===== src/rtl/compare_arbiter.sv =====
// compare_arbiter: round-robin arbiter feeding a single unsigned comparator.
// One request in flight at a time; results are held until the consumer takes them.
module compare_arbiter #(
    parameter int NREQ  = 4,
    parameter int WIDTH = 2
) (
    input  logic                      clk,
    input  logic                      rst,
    input  logic [NREQ-1:0]           req_valid,
    input  logic [NREQ*WIDTH-1:0]     req_a,
    input  logic [NREQ*WIDTH-1:0]     req_b,
    output logic [NREQ-1:0]           req_ready,
    output logic                      rsp_valid,
    input  logic                      rsp_ready,
    output logic [$clog2(NREQ)-1:0]   rsp_id,
    output logic                      rsp_eq,
    output logic                      rsp_gt,
    output logic                      rsp_lt,
    output logic                      busy,
    output logic [7:0]                eq_count
);

    localparam int IDW = $clog2(NREQ);

    typedef enum logic [1:0] {
        IDLE = 2'd0,
        CMP  = 2'd1,
        RESP = 2'd2
    } state_t;

    state_t           state;
    state_t           state_n;
    logic [IDW-1:0]   rr_ptr;
    logic [IDW-1:0]   lat_id;
    logic [WIDTH-1:0] lat_a;
    logic [WIDTH-1:0] lat_b;
    logic             found;
    logic [IDW-1:0]   win;
    logic [WIDTH-1:0] a_sel;
    logic [WIDTH-1:0] b_sel;
    logic             take;
    logic             deliver;
    logic [IDW-1:0]   ptr_next;

    // Cyclic search for the first valid requester at or after rr_ptr.
    always_comb begin
        int idx;
        found = 1'b0;
        win   = '0;
        idx   = 0;
        for (int k = 0; k < NREQ; k++) begin
            idx = int'(rr_ptr) + k;
            if (idx >= NREQ) begin
                idx = idx - NREQ;
            end
            if (!found && req_valid[idx]) begin
                found = 1'b1;
                win   = IDW'(idx);
            end
        end
        a_sel = req_a[int'(win)*WIDTH +: WIDTH];
        b_sel = req_b[int'(win)*WIDTH +: WIDTH];
    end

    // Next-state logic and handshake outputs.
    always_comb begin
        state_n   = state;
        req_ready = '0;
        take      = 1'b0;
        deliver   = 1'b0;
        rsp_valid = 1'b0;
        busy      = 1'b1;
        unique case (state)
            IDLE: begin
                busy = 1'b0;
                if (found && !rst) begin
                    req_ready[win] = 1'b1;
                    take           = 1'b1;
                    state_n        = CMP;
                end
            end
            CMP: begin
                state_n = RESP;
            end
            RESP: begin
                rsp_valid = 1'b1;
                if (rsp_ready) begin
                    deliver = 1'b1;
                    state_n = IDLE;
                end
            end
            default: begin
                state_n = IDLE;
            end
        endcase
    end

    assign ptr_next = (lat_id == IDW'(NREQ - 1)) ? '0 : lat_id + IDW'(1);

    // State register.
    always_ff @(posedge clk) begin
        if (rst) begin
            state <= IDLE;
        end else begin
            state <= state_n;
        end
    end

    // Operand capture, comparison, pointer advance and eq counter.
    always_ff @(posedge clk) begin
        if (rst) begin
            rr_ptr   <= '0;
            lat_id   <= '0;
            lat_a    <= '0;
            lat_b    <= '0;
            rsp_id   <= '0;
            rsp_eq   <= 1'b0;
            rsp_gt   <= 1'b0;
            rsp_lt   <= 1'b0;
            eq_count <= '0;
        end else begin
            if (take) begin
                lat_a  <= a_sel;
                lat_b  <= b_sel;
                lat_id <= win;
            end
            if (state == CMP) begin
                rsp_id <= lat_id;
                rsp_eq <= (lat_a == lat_b);
                rsp_gt <= (lat_a > lat_b);
                rsp_lt <= (lat_a < lat_b);
            end
            if (deliver) begin
                rr_ptr <= ptr_next;
                if (rsp_eq && eq_count != 8'hFF) begin
                    eq_count <= eq_count + 8'd1;
                end
            end
        end
    end

endmodule


===== config.mk =====
export PLATFORM = asap7
export DESIGN_NAME = compare_arbiter
export DESIGN_NICKNAME = d
export VERILOG_FILES = /design/src/rtl/compare_arbiter.sv
export SDC_FILE = /design/constraint.sdc
export NUM_CORES = 1
export LEC_CHECK = 0
export ABC_AREA = 1
export BUFFER_PORTS_ARGS = -buffer_cell BUFx4_ASAP7_75t_R
export CAP_MARGIN = 10
export CELL_PAD_IN_SITES_DETAIL_PLACEMENT = 1
export CELL_PAD_IN_SITES_GLOBAL_PLACEMENT = 1
export CORE_ASPECT_RATIO = 1.4
export CORE_MARGIN = 2
export CORE_UTILIZATION = 42
export CORNER = TC
export CTS_CLUSTER_DIAMETER = 10
export DETAILED_ROUTE_END_ITERATION = 8
export PLACE_DENSITY = 0.88
export SYNTH_ARGS = -nofsm -noshare
export SYNTH_HDL_FRONTEND = slang
export SYNTH_SLANG_ARGS = --single-unit

===== constraint.sdc =====
# times in ps, capacitances in fF
create_clock -name clk -period 350 [get_ports clk]
set_input_delay 17.5 -clock clk [delete_from_list [all_inputs] [get_ports clk]]
set_output_delay 17.5 -clock clk [all_outputs]
set_load 1 [all_outputs]

==> key figures, run 1 <==
Clock tree
  – Total CTS buffers: 3
  – Clock net sink count: 23
  – Register clock-pin slew on the reported worst setup and hold paths: 40 ps
  – Clock tree from TritonCTS: done
  – Clock network latency to the later pin of the worst-skew pair: 48 ps
  – Maximum clock insertion buffer count: 2
  – Clock root buffer: BUFx2_ASAP7_75t_R
  – Maximum level of the CTS H-tree: 1

Yosys
  – Average cell area after synthesis: roughly 0.12 um^2
  – Area fraction of the dominant cell type after synthesis: 26.62%
  – Synth top cells by count: INVx1_ASAP7_75t_R, NOR2x1_ASAP7_75t_R, DFFHQNx1_ASAP7_75t_R, NAND2x1_ASAP7_75t_R, OAI21x1_ASAP7_75t_R
  – Cell accounting for the most synthesized area: DFFHQNx1_ASAP7_75t_R
  – Ys flop type: DFFHQNx1_ASAP7_75t_R
  – Post-synth ARST share: 0%
  – Total of warnings raised by yosys: 1
  – Synth Instances: 218
  – Synthesis-stage register bit count: 23
  – Dominant cell by count in the synthesized netlist: INVx1_ASAP7_75t_R
  – Portion of the post-synthesis area used by sequential elements: a little over a quarter
  – Total nets after synthesis: between 200 and 250
  – Count of unique library cells instantiated by Yosys: 29
  – Synth top area cells: DFFHQNx1_ASAP7_75t_R, NOR2x1_ASAP7_75t_R, OAI21x1_ASAP7_75t_R
  – Combined area of all synthesized cells: 25.19 um^2

Min path
  – Worst Hold Depth: 3
  – Launch instance of the worst min-delay path: rst
  – Class of the most critical hold timing path: in2reg
  – Hold Path Sink: lat_a[0]

Final layout
  – Total number of nets in the final design: 301
  – Design Area, Final: 33.11 um^2
  – Area added between synthesis and finish: 31.42%
  – Antenna diode count: 0
  – Final design utilization: 57.35%
  – Post-layout instance count excluding filler cells: roughly 340
  – Proportion of layout cells with a drive suffix above 1: between 40 and 50%

Timing
  – Setup violations, final: 4
  – Transition time at the pin with the least slew margin: between 90 and 100 ps
  – Count of final max-slew check failures: 0
  – Post-route fraction of the period consumed by the critical path: 103.7%
  – Final min period: between 300 and 400 ps
  – Max frequency: 2756 MHz
  – Unrepaired setup endpoints after global routing: yes
  – Final number of hold-violating endpoints: 0
  – Slew headroom: between 60% and 70%
  – Largest clock skew in the final design: ~4.7 ps
  – Post-Route Hold Slack: about 2.6 ps
  – Setup ws final: -12.89 ps

Run status
  – Result of the run: complete, but fails checks
  – Violated checks: setup timing

Setup path
  – Endpoint arrival time on the critical path: 345 ps
  – Critical path endpoint category: primary output
  – R2r worst-path depth: 12
  – Worst reg2reg setup slack: ~17 ps
  – Startpoint type of the worst setup path: register
  – Data required, critical path: ~330 ps
  – Largest fanout on the critical path: 6
  – Launch point of the worst reg-to-reg path: rr_ptr[0]
  – Category of the critical setup timing path: reg2out
  – End of the worst register-to-register path: lat_a[1]

Place
  – Dpl cell area: ~31 um^2
  – Number of placed instances, taps included: ~320
  – Routability congestion estimate: approximately 0.53
  – Number of port buffers: 41
  – Post-DP HPWL: roughly 460 um

Drt
  – Sum of routed wire segments on M2: slightly below 200 um
  – Antenna-violating nets left: 0
  – Via-to-Cell Ratio: between 5 and 6
  – Iteration-0 DRC count of the detailed router: 32
  – Vias after detailed routing: 1860
  – Amount of wire on M3 after detailed routing: ~290 um
  – Remaining design rule violation count: 0
  – Sum of routed wire length over all layers: roughly 550 um
  – Number of iterations in the first detailed-routing pass: 2
  – Routed wire per std cell: roughly 1.6 um
  – M4 wire length: between 40 and 50 um

Floorplan
  – Die Y: between 10 and 15 um
  – Area of the core: about 58 um^2
  – Floorplan die area: 138.8 um^2
  – Number of rows in the core area: 33
  – Number of top-level design ports: 42
  – Initial standard-cell utilization of the core: approximately 44%
  – Floorplan die width: between 10 and 15 um

Global route
  – Vias in the first global route: 1965
  – First-pass GRT wire length: 894 um
  – Remaining global-route overflow: 0
  – Maximum number of pins on one net before global-route repair: 15
  – Global-route usage over all layers: between 4 and 5%

Pwr
  – Power density over the cells: around 7300 nW/um^2
  – Leak: around 31 nW
  – Largest voltage drop on the vdd net: between 2 and 2.5 mV

Run
  – Max cap viols: 0
-- sequential cells by signal (all words and copies together) (netlist names) --
| signal | count |
|---|---|
| eq_count | 8 |
| lat_a | 2 |
| lat_b | 2 |
| lat_id | 2 |
| rr_ptr | 2 |
| rsp_eq | 1 |
| rsp_gt | 1 |
| rsp_id | 2 |
| rsp_lt | 1 |
| state | 2 |
-- worst max-delay path by stage --
stage                        end  slack [ps]      start  depth (start not counted)
floorplan              lat_id[1]          40  rr_ptr[0]                          8
global placement    req_ready[0]          23  rr_ptr[0]                          9
detailed placement  req_ready[0]          17  rr_ptr[0]                          9
CTS                 req_ready[1]          -9  rr_ptr[0]                         11
global route        req_ready[1]         -25  rr_ptr[0]                         11
finish              req_ready[1]         -13  rr_ptr[0]                         11
-- cell usage in the layout, fill, tap and decap left out, drive strengths merged --
| master | synthesis | layout |
|---|---|---|
| AND2 | 12 | 12 |
| NOR2 | 37 | 37 |
| OAI22 | 1 | 1 |
| AO32 | 1 | 1 |
| OAI21 | 18 | 18 |
| DFFHQN | 23 | 23 |
| AOI211 | 1 | 1 |
| AND3 | 4 | 4 |
| NAND3 | 1 | 1 |
| AO22 | 1 | 1 |
| NAND2 | 28 | 28 |
| AO21 | 13 | 13 |
| OA211 | 3 | 3 |
| INV | 41 | 41 |
| AOI21 | 9 | 9 |
| BUF | 5 | 64 |
| XOR2 | 2 | 2 |
| XNOR2 | 1 | 1 |
| OR2 | 1 | 1 |
| NOR3 | 3 | 3 |
| OA21 | 13 | 13 |
-- critical path: stages (launching register included) --
cell	delay [ps]
DFFHQNx1_ASAP7_75t_R	69
BUFx3_ASAP7_75t_R	27
INVx5_ASAP7_75t_R	13
NOR2x2_ASAP7_75t_R	19
NOR2x2_ASAP7_75t_R	17
NOR2x2_ASAP7_75t_R	17
OAI21x1_ASAP7_75t_R	18
OAI21x1_ASAP7_75t_R	34
NOR2x2_ASAP7_75t_R	25
NAND2x2_ASAP7_75t_R	20
NOR2x1_ASAP7_75t_R	14
BUFx4f_ASAP7_75t_R	20
-- final cells by class --
cell class                 instances  area, um^2
inverter                          41       1.895
clock buffer                       4      0.2916
fill                             439       24.63
timing repair buffer              60       6.094
sequential                        23       6.707
multi-input combinational        149       16.20
tap                               66       1.925
-- logic make-up after synthesis --
family | Yosys count | synth area share (%)
buffers and inverters | 46 | 10.01
flip-flops | 23 | 26.62
XOR/XNOR | 3 | 1.910
AO/OA/AOI/OAI | 60 | 25.93
AND/OR/NAND/NOR | 86 | 35.53
-- power breakdown --
group / leakage (nW) / total, mW / switching (mW) / internal [mW]
clock network: 0.273 / 0.0349 / 0.0232 / 0.0117
logic: 25.8 / 0.113 / 0.0590 / 0.0542
registers: 5.11 / 0.0938 / 0.00483 / 0.0889
-- layer usage --
metal,vias up,global-route usage (%),part of all wire (%)
M3,65,10.81,52
M6,0,0,0
M7,-,0,0
M2,970,8.850,36
M4,22,2.189,7.8
M1,801,-,-
M5,2,1.444,4.0
-- per-stage QoR --
stage               total power, mW  worst slack, ps  TNS (ps)
global placement             0.1991            23.41         0
finish                       0.2419           -12.89    -34.15
floorplan                    0.1782            40.33         0
detailed placement           0.2005            16.57         0
global route                 0.2509           -24.80    -80.49
CTS                          0.2407           -9.236    -30.11
-- repair_timing --
action,in CTS,in global routing
hold endpoints to repair,2,0
pin swaps,14,0
cloned,0,0
hold buffers,1,0
setup endpoints to repair,4,4
resized for setup,14,2
setup buffers,11,4
(Power assumes the default switching activity.)
==> run 2, diff against run 1 <==
Settings changed: SKIP_CTS_REPAIR_TIMING set to 1, SLEW_MARGIN set to 40.
==> key figures, run 2 (synthesis gave the netlist of run 1 again) <==
Clock tree
  – Clock tree from TritonCTS: done
  – Clock network latency to the later pin of the worst-skew pair: 48 ps (about the same)
  – Clock net sink count: 23 (unchanged)
  – Register clock-pin slew on the reported worst setup and hold paths: 40 ps (about the same)
  – Total CTS buffers: 3 (unchanged)
  – Maximum level of the CTS H-tree: 1 (unchanged)
  – Maximum clock insertion buffer count: 2 (unchanged)
  – Clock root buffer: BUFx2_ASAP7_75t_R

Floorplan
  – Number of top-level design ports: 42 (unchanged)
  – Die Y: 13.16 um (unchanged)
  – Floorplan die area: 138.8 um^2 (unchanged)
  – Floorplan die width: 10.55 um (unchanged)
  – Initial standard-cell utilization of the core: 43.64% (unchanged)
  – Area of the core: 57.74 um^2 (unchanged)
  – Number of rows in the core area: 33 (unchanged)

Place
  – Number of port buffers: 41 (unchanged)
  – Number of placed instances, taps included: 323 (unchanged)
  – Worst slack at placement: 16.57 ps (unchanged)
  – Post-DP HPWL: 456.6 um (unchanged)
  – Dpl cell area: 30.95 um^2 (unchanged)
  – Routability congestion estimate: 0.5339 (unchanged)

Pwr
  – Total power draw: 0.2422 mW (+0.12%)
  – Leak: 30.61 nW (-1.7%)
  – Largest voltage drop on the vdd net: 2.115 mV (-1.7%)
  – Power density over the cells: 7383 nW/um^2 (+1.1%)

Timing
  – Max frequency: 2720 MHz (-1.3%)
  – Post-Route Hold Slack: 2.916 ps (+0.3268 ps)
  – Final min period: 367.6 ps (+4.700 ps)
  – Count of final max-slew check failures: 0 (unchanged)
  – Largest clock skew in the final design: 4.955 ps (+0.2783 ps)
  – Transition time at the pin with the least slew margin: 100.7 ps (+0.7722 ps)
  – Unrepaired setup endpoints after global routing: yes
  – Setup violations, final: 4 (unchanged)
  – Setup ws final: -17.59 ps (-4.700 ps)
  – Slew headroom: 68.54% (-0.24 points)
  – Post-route fraction of the period consumed by the critical path: 105.0% (+1.3 points)
  – Final number of hold-violating endpoints: 0 (unchanged)
  – Setup TNS: -55.97 ps (-21.82 ps)

Final layout
  – Design Area, Final: 32.81 um^2 (-0.92%)
  – Register containing the most flip-flops in the final layout: eq_count
  – Proportion of layout cells with a drive suffix above 1: 42.03% (-1.7 points)
  – Leading cell type in the layout, fill and taps excluded: BUFx4_ASAP7_75t_R
  – Number of flip-flops under the largest register name: 8 (unchanged)
  – Commonest cells after routing, fill and taps aside: BUFx4_ASAP7_75t_R, INVx1_ASAP7_75t_R, NOR2x1_ASAP7_75t_R
  – Total number of nets in the final design: 300 (-0.33%)
  – Final design utilization: 56.82% (-0.53 points)
  – Antenna diode count: 0 (unchanged)
  – Post-layout instance count excluding filler cells: 342 (-0.29%)
  – Area added between synthesis and finish: 30.21%

Setup path
  – Largest fanout on the critical path: 7 (+1)
  – Endpoint arrival time on the critical path: 350 ps (+5 ps)
  – Startpoint type of the worst setup path: register
  – Data required, critical path: 333 ps (about the same)
  – Crit path cell chain: BUFx6f -> XNOR2x2 -> NOR2x2 -> NOR2x2 -> NOR3x1 -> NOR2x2 -> NAND2x2 -> NOR2x1 -> BUFx4
  – Cell mode on critical path: NOR2x2_ASAP7_75t_R
  – Highest cell delay on the worst timing path: 74 ps (+5 ps)
  – Critical path endpoint category: primary output
  – Category of the critical setup timing path: reg2out
  – Worst reg2reg setup slack: 11 ps (-6 ps)
  – Max stage delay cell, worst path: DFFHQNx1_ASAP7_75t_R

Run status
  – Violated checks: setup timing
  – Result of the run: complete, but fails checks

Drt
  – Vias after detailed routing: 1893 (+1.8%)
  – Number of iterations in the first detailed-routing pass: 2 (unchanged)
  – Via-to-Cell Ratio: 5.535 (+2.1%)
  – Remaining design rule violation count: 0 (unchanged)
  – Iteration-0 DRC count of the detailed router: 42 (+31%)
  – Antenna-violating nets left: 0 (unchanged)
  – Sum of routed wire length over all layers: 564 um (+2.0%)
  – Routed wire per std cell: 1.649 um (+2.3%)

Run
  – Max cap viols: 0 (unchanged)

Global route
  – Remaining global-route overflow: 0 (unchanged)
  – Vias in the first global route: 1844 (-6.2%)
  – Global-route usage over all layers: 4.538% (-0.31 points)
  – Maximum number of pins on one net before global-route repair: 15 (unchanged)
  – First-pass GRT wire length: 836 um (-6.5%)

Min path
  – Class of the most critical hold timing path: in2reg
[run 2: cell types whose count changed in the layout (fill, tap and decap cells not counted), sizes merged]
cell	previous run	this run
BUF	64	63
[run 2: routing by layer]
layer  GRT usage, %  up-vias  wire [um]
M1                -      799          -
M2            8.493      988        194
M3            9.824       82        299
M4            2.131       22         46
M5            1.444        2         22
M6                0        0          0
M7                0        -          0
[run 2: final cells by class]
type                            instances  area, um^2
Inverter                               41       1.852
Fill cell                             442       24.93
Sequential cell                        23       6.707
Timing Repair Buffer                   59       6.007
Tap cell                               66       1.925
Multi-Input combinational cell        149       16.02
Clock buffer                            4      0.2916
[run 2: critical path: cells and delay by family, from the launching register on]
family                 cells  cell delay [ps]
AND/OR/NAND/NOR            6              124
flip-flops                 1               74
buffers and inverters      2               57
XOR/XNOR                   1               43
[run 2: where the power goes]
group,switching [mW],leakage (nW),total [mW],internal (mW)
combinational,0.0589,25.2,0.114,0.0548
sequential,0.00486,5.11,0.0938,0.0889
clock,0.0230,0.273,0.0348,0.0117
total,0.0868,30.6,0.242,0.155
[run 2: path summary, 6_finish.rpt]
| check | from | to | depth (start not counted) |
|---|---|---|---|
| worst min-delay path | rst | lat_a[0] | 3 |
| worst min register to register | eq_count[4] | eq_count[4] | 1 |
| worst max-delay path | rr_ptr[0] | req_ready[1] | 9 |
| worst max register to register | rr_ptr[0] | lat_a[1] | 10 |
==> run 3, diff against run 2 <==
Settings changed: PLACE_DENSITY 0.88 to 0.77.
==> key figures, run 3 (synthesis gave the netlist of run 1 again) <==
Timing
  – Largest clock skew in the final design: 4.893 ps (-0.06257 ps)
  – Post-Route Hold Slack: 1.404 ps (-1.512 ps)
  – Final min period: 374.0 ps (+6.387 ps)
  – Final number of hold-violating endpoints: 0 (unchanged)
  – Post-route fraction of the period consumed by the critical path: 106.9% (+1.8 points)
  – Setup ws final: -23.98 ps (-6.387 ps)
  – Count of final max-slew check failures: 0 (unchanged)
  – Setup violations, final: 4 (unchanged)
  – Transition time at the pin with the least slew margin: 100.8 ps (+0.1851 ps)
  – Slew headroom: 68.49% (about the same)
  – Unrepaired setup endpoints after global routing: yes
  – Max frequency: 2674 MHz (-1.7%)

Place
  – Routability congestion estimate: 0.5250 (-1.7%)
  – Number of port buffers: 41 (unchanged)
  – Post-DP HPWL: 453.7 um (-0.64%)
  – Dpl cell area: 30.95 um^2 (unchanged)

Pwr
  – Leak: 31.56 nW (+3.1%)
  – Largest voltage drop on the vdd net: 2.089 mV (-1.2%)
  – Power density over the cells: 7364 nW/um^2 (-0.26%)

Clock tree
  – Maximum level of the CTS H-tree: 1 (unchanged)
  – Clock root buffer: BUFx2_ASAP7_75t_R
  – Total CTS buffers: 3 (unchanged)
  – Clock tree from TritonCTS: done
  – Clock net sink count: 23 (unchanged)
  – Clock network latency to the later pin of the worst-skew pair: 49 ps (about the same)
  – Register clock-pin slew on the reported worst setup and hold paths: 40 ps (about the same)
  – Maximum clock insertion buffer count: 2 (unchanged)

Setup path
  – Endpoint arrival time on the critical path: 356 ps (+6 ps)
  – Data required, critical path: 333 ps (about the same)
  – Startpoint type of the worst setup path: register
  – Critical path endpoint category: primary output
  – Largest fanout on the critical path: 6 (-1)
  – Category of the critical setup timing path: reg2out

Floorplan
  – Number of top-level design ports: 42 (unchanged)
  – Floorplan die width: 10.55 um (unchanged)
  – Die Y: 13.16 um (unchanged)
  – Floorplan die area: 138.8 um^2 (unchanged)
  – Number of rows in the core area: 33 (unchanged)
  – Initial standard-cell utilization of the core: 43.64% (unchanged)
  – Area of the core: 57.74 um^2 (unchanged)

Final layout
  – Leading cell type in the layout, fill and taps excluded: BUFx4_ASAP7_75t_R
  – Commonest cells after routing, fill and taps aside: BUFx4_ASAP7_75t_R, INVx1_ASAP7_75t_R, NOR2x1_ASAP7_75t_R
  – Fill cells: 463 (+4.8%)
  – Antenna diode count: 0 (unchanged)
  – Design Area, Final: 33.26 um^2 (+1.4%)
  – Area added between synthesis and finish: 32.00%
  – Total number of nets in the final design: 302 (+0.67%)
  – Proportion of layout cells with a drive suffix above 1: 43.17% (+1.1 points)
  – Register containing the most flip-flops in the final layout: eq_count
  – Number of flip-flops under the largest register name: 8 (unchanged)

Run
  – Max cap viols: 0 (unchanged)

Global route
  – Remaining global-route overflow: 0 (unchanged)
  – Vias in the first global route: 1871 (+1.5%)
  – First-pass GRT wire length: 859 um (+2.8%)
  – Maximum number of pins on one net before global-route repair: 15 (unchanged)
  – Global-route usage over all layers: 4.630% (+0.093 points)

Min path
  – Class of the most critical hold timing path: in2reg

Drt
  – Iteration-0 DRC count of the detailed router: 38 (-9.5%)
  – Remaining design rule violation count: 0 (unchanged)
  – Routed wire per std cell: 1.637 um (-0.76%)
  – Via-to-Cell Ratio: 5.459 (-1.4%)
  – Vias after detailed routing: 1878 (-0.79%)
  – Number of iterations in the first detailed-routing pass: 2 (unchanged)
  – Antenna-violating nets left: 0 (unchanged)
  – Sum of routed wire length over all layers: 563 um (-0.18%)

Run status
  – Violated checks: setup timing
  – Result of the run: complete, but fails checks
==> run 3: path summary, 6_finish.rpt <==
kind,from,to,slack [ps],cells past startpoint
setup reg to reg,rr_ptr[0],lat_b[0],13,14
hold / removal,rst,lat_a[0],1,3
setup / recovery,rr_ptr[0],req_ready[3],-24,11
hold reg to reg,eq_count[4],eq_count[4],51,1
==> run 3: routing by layer <==
layer	vias to the layer above	wire length (um)	GRT usage, %
M7	-	0	0
M6	0	0	0
M5	0	27	1.993
M4	24	39	1.722
M3	72	284	9.867
M2	979	211	8.785
M1	803	-	-
==> run 3: power by group <==
group	internal (mW)	switching, mW
clock network	0.0117	0.0237
registers	0.0889	0.00488
logic	0.0568	0.0589
total	0.157	0.0875
==> run 3: per-stage QoR <==
step	setup WS, ps	instances	utilization [%]	setup TNS [ps]	power (mW)
3_5_place_dp	15.08	323	53.61	0	0.2001
6_report	-23.98	344	57.60	-75.75	0.2449
2_1_floorplan	40.33	218	-	0	0.1782
4_1_cts	-48.30	327	54.12	-161.3	0.2324
5_1_grt	-39.22	344	57.60	-149.6	0.2543
3_3_place_gp	17.64	323	53.61	0	0.1992
==> run 3: worst max-delay path, cell delays in order (launching register included) <==
cell and delay [ps]:
DFFHQNx1_ASAP7_75t_R 66, BUFx6f_ASAP7_75t_R 27, BUFx6f_ASAP7_75t_R 19, NAND2x2_ASAP7_75t_R 11, AOI21x1_ASAP7_75t_R 23, INVx1_ASAP7_75t_R 20, NAND2x1_ASAP7_75t_R 19, OAI21x1_ASAP7_75t_R 13
OAI21x1_ASAP7_75t_R 29, INVx2_ASAP7_75t_R 17, OA211x2_ASAP7_75t_R 42, BUFx6f_ASAP7_75t_R 18
==> run 3: area by class of cell <==
class | instances | area, um^2 | share of cell area, %
Multi-Input combinational cell | 149 | 16.08 | 48.36
Sequential cell | 23 | 6.707 | 20.17
Timing Repair Buffer | 61 | 6.342 | 19.07
Tap cell | 66 | 1.925 | 5.787
Inverter | 41 | 1.910 | 5.743
Clock buffer | 4 | 0.2916 | 0.8768
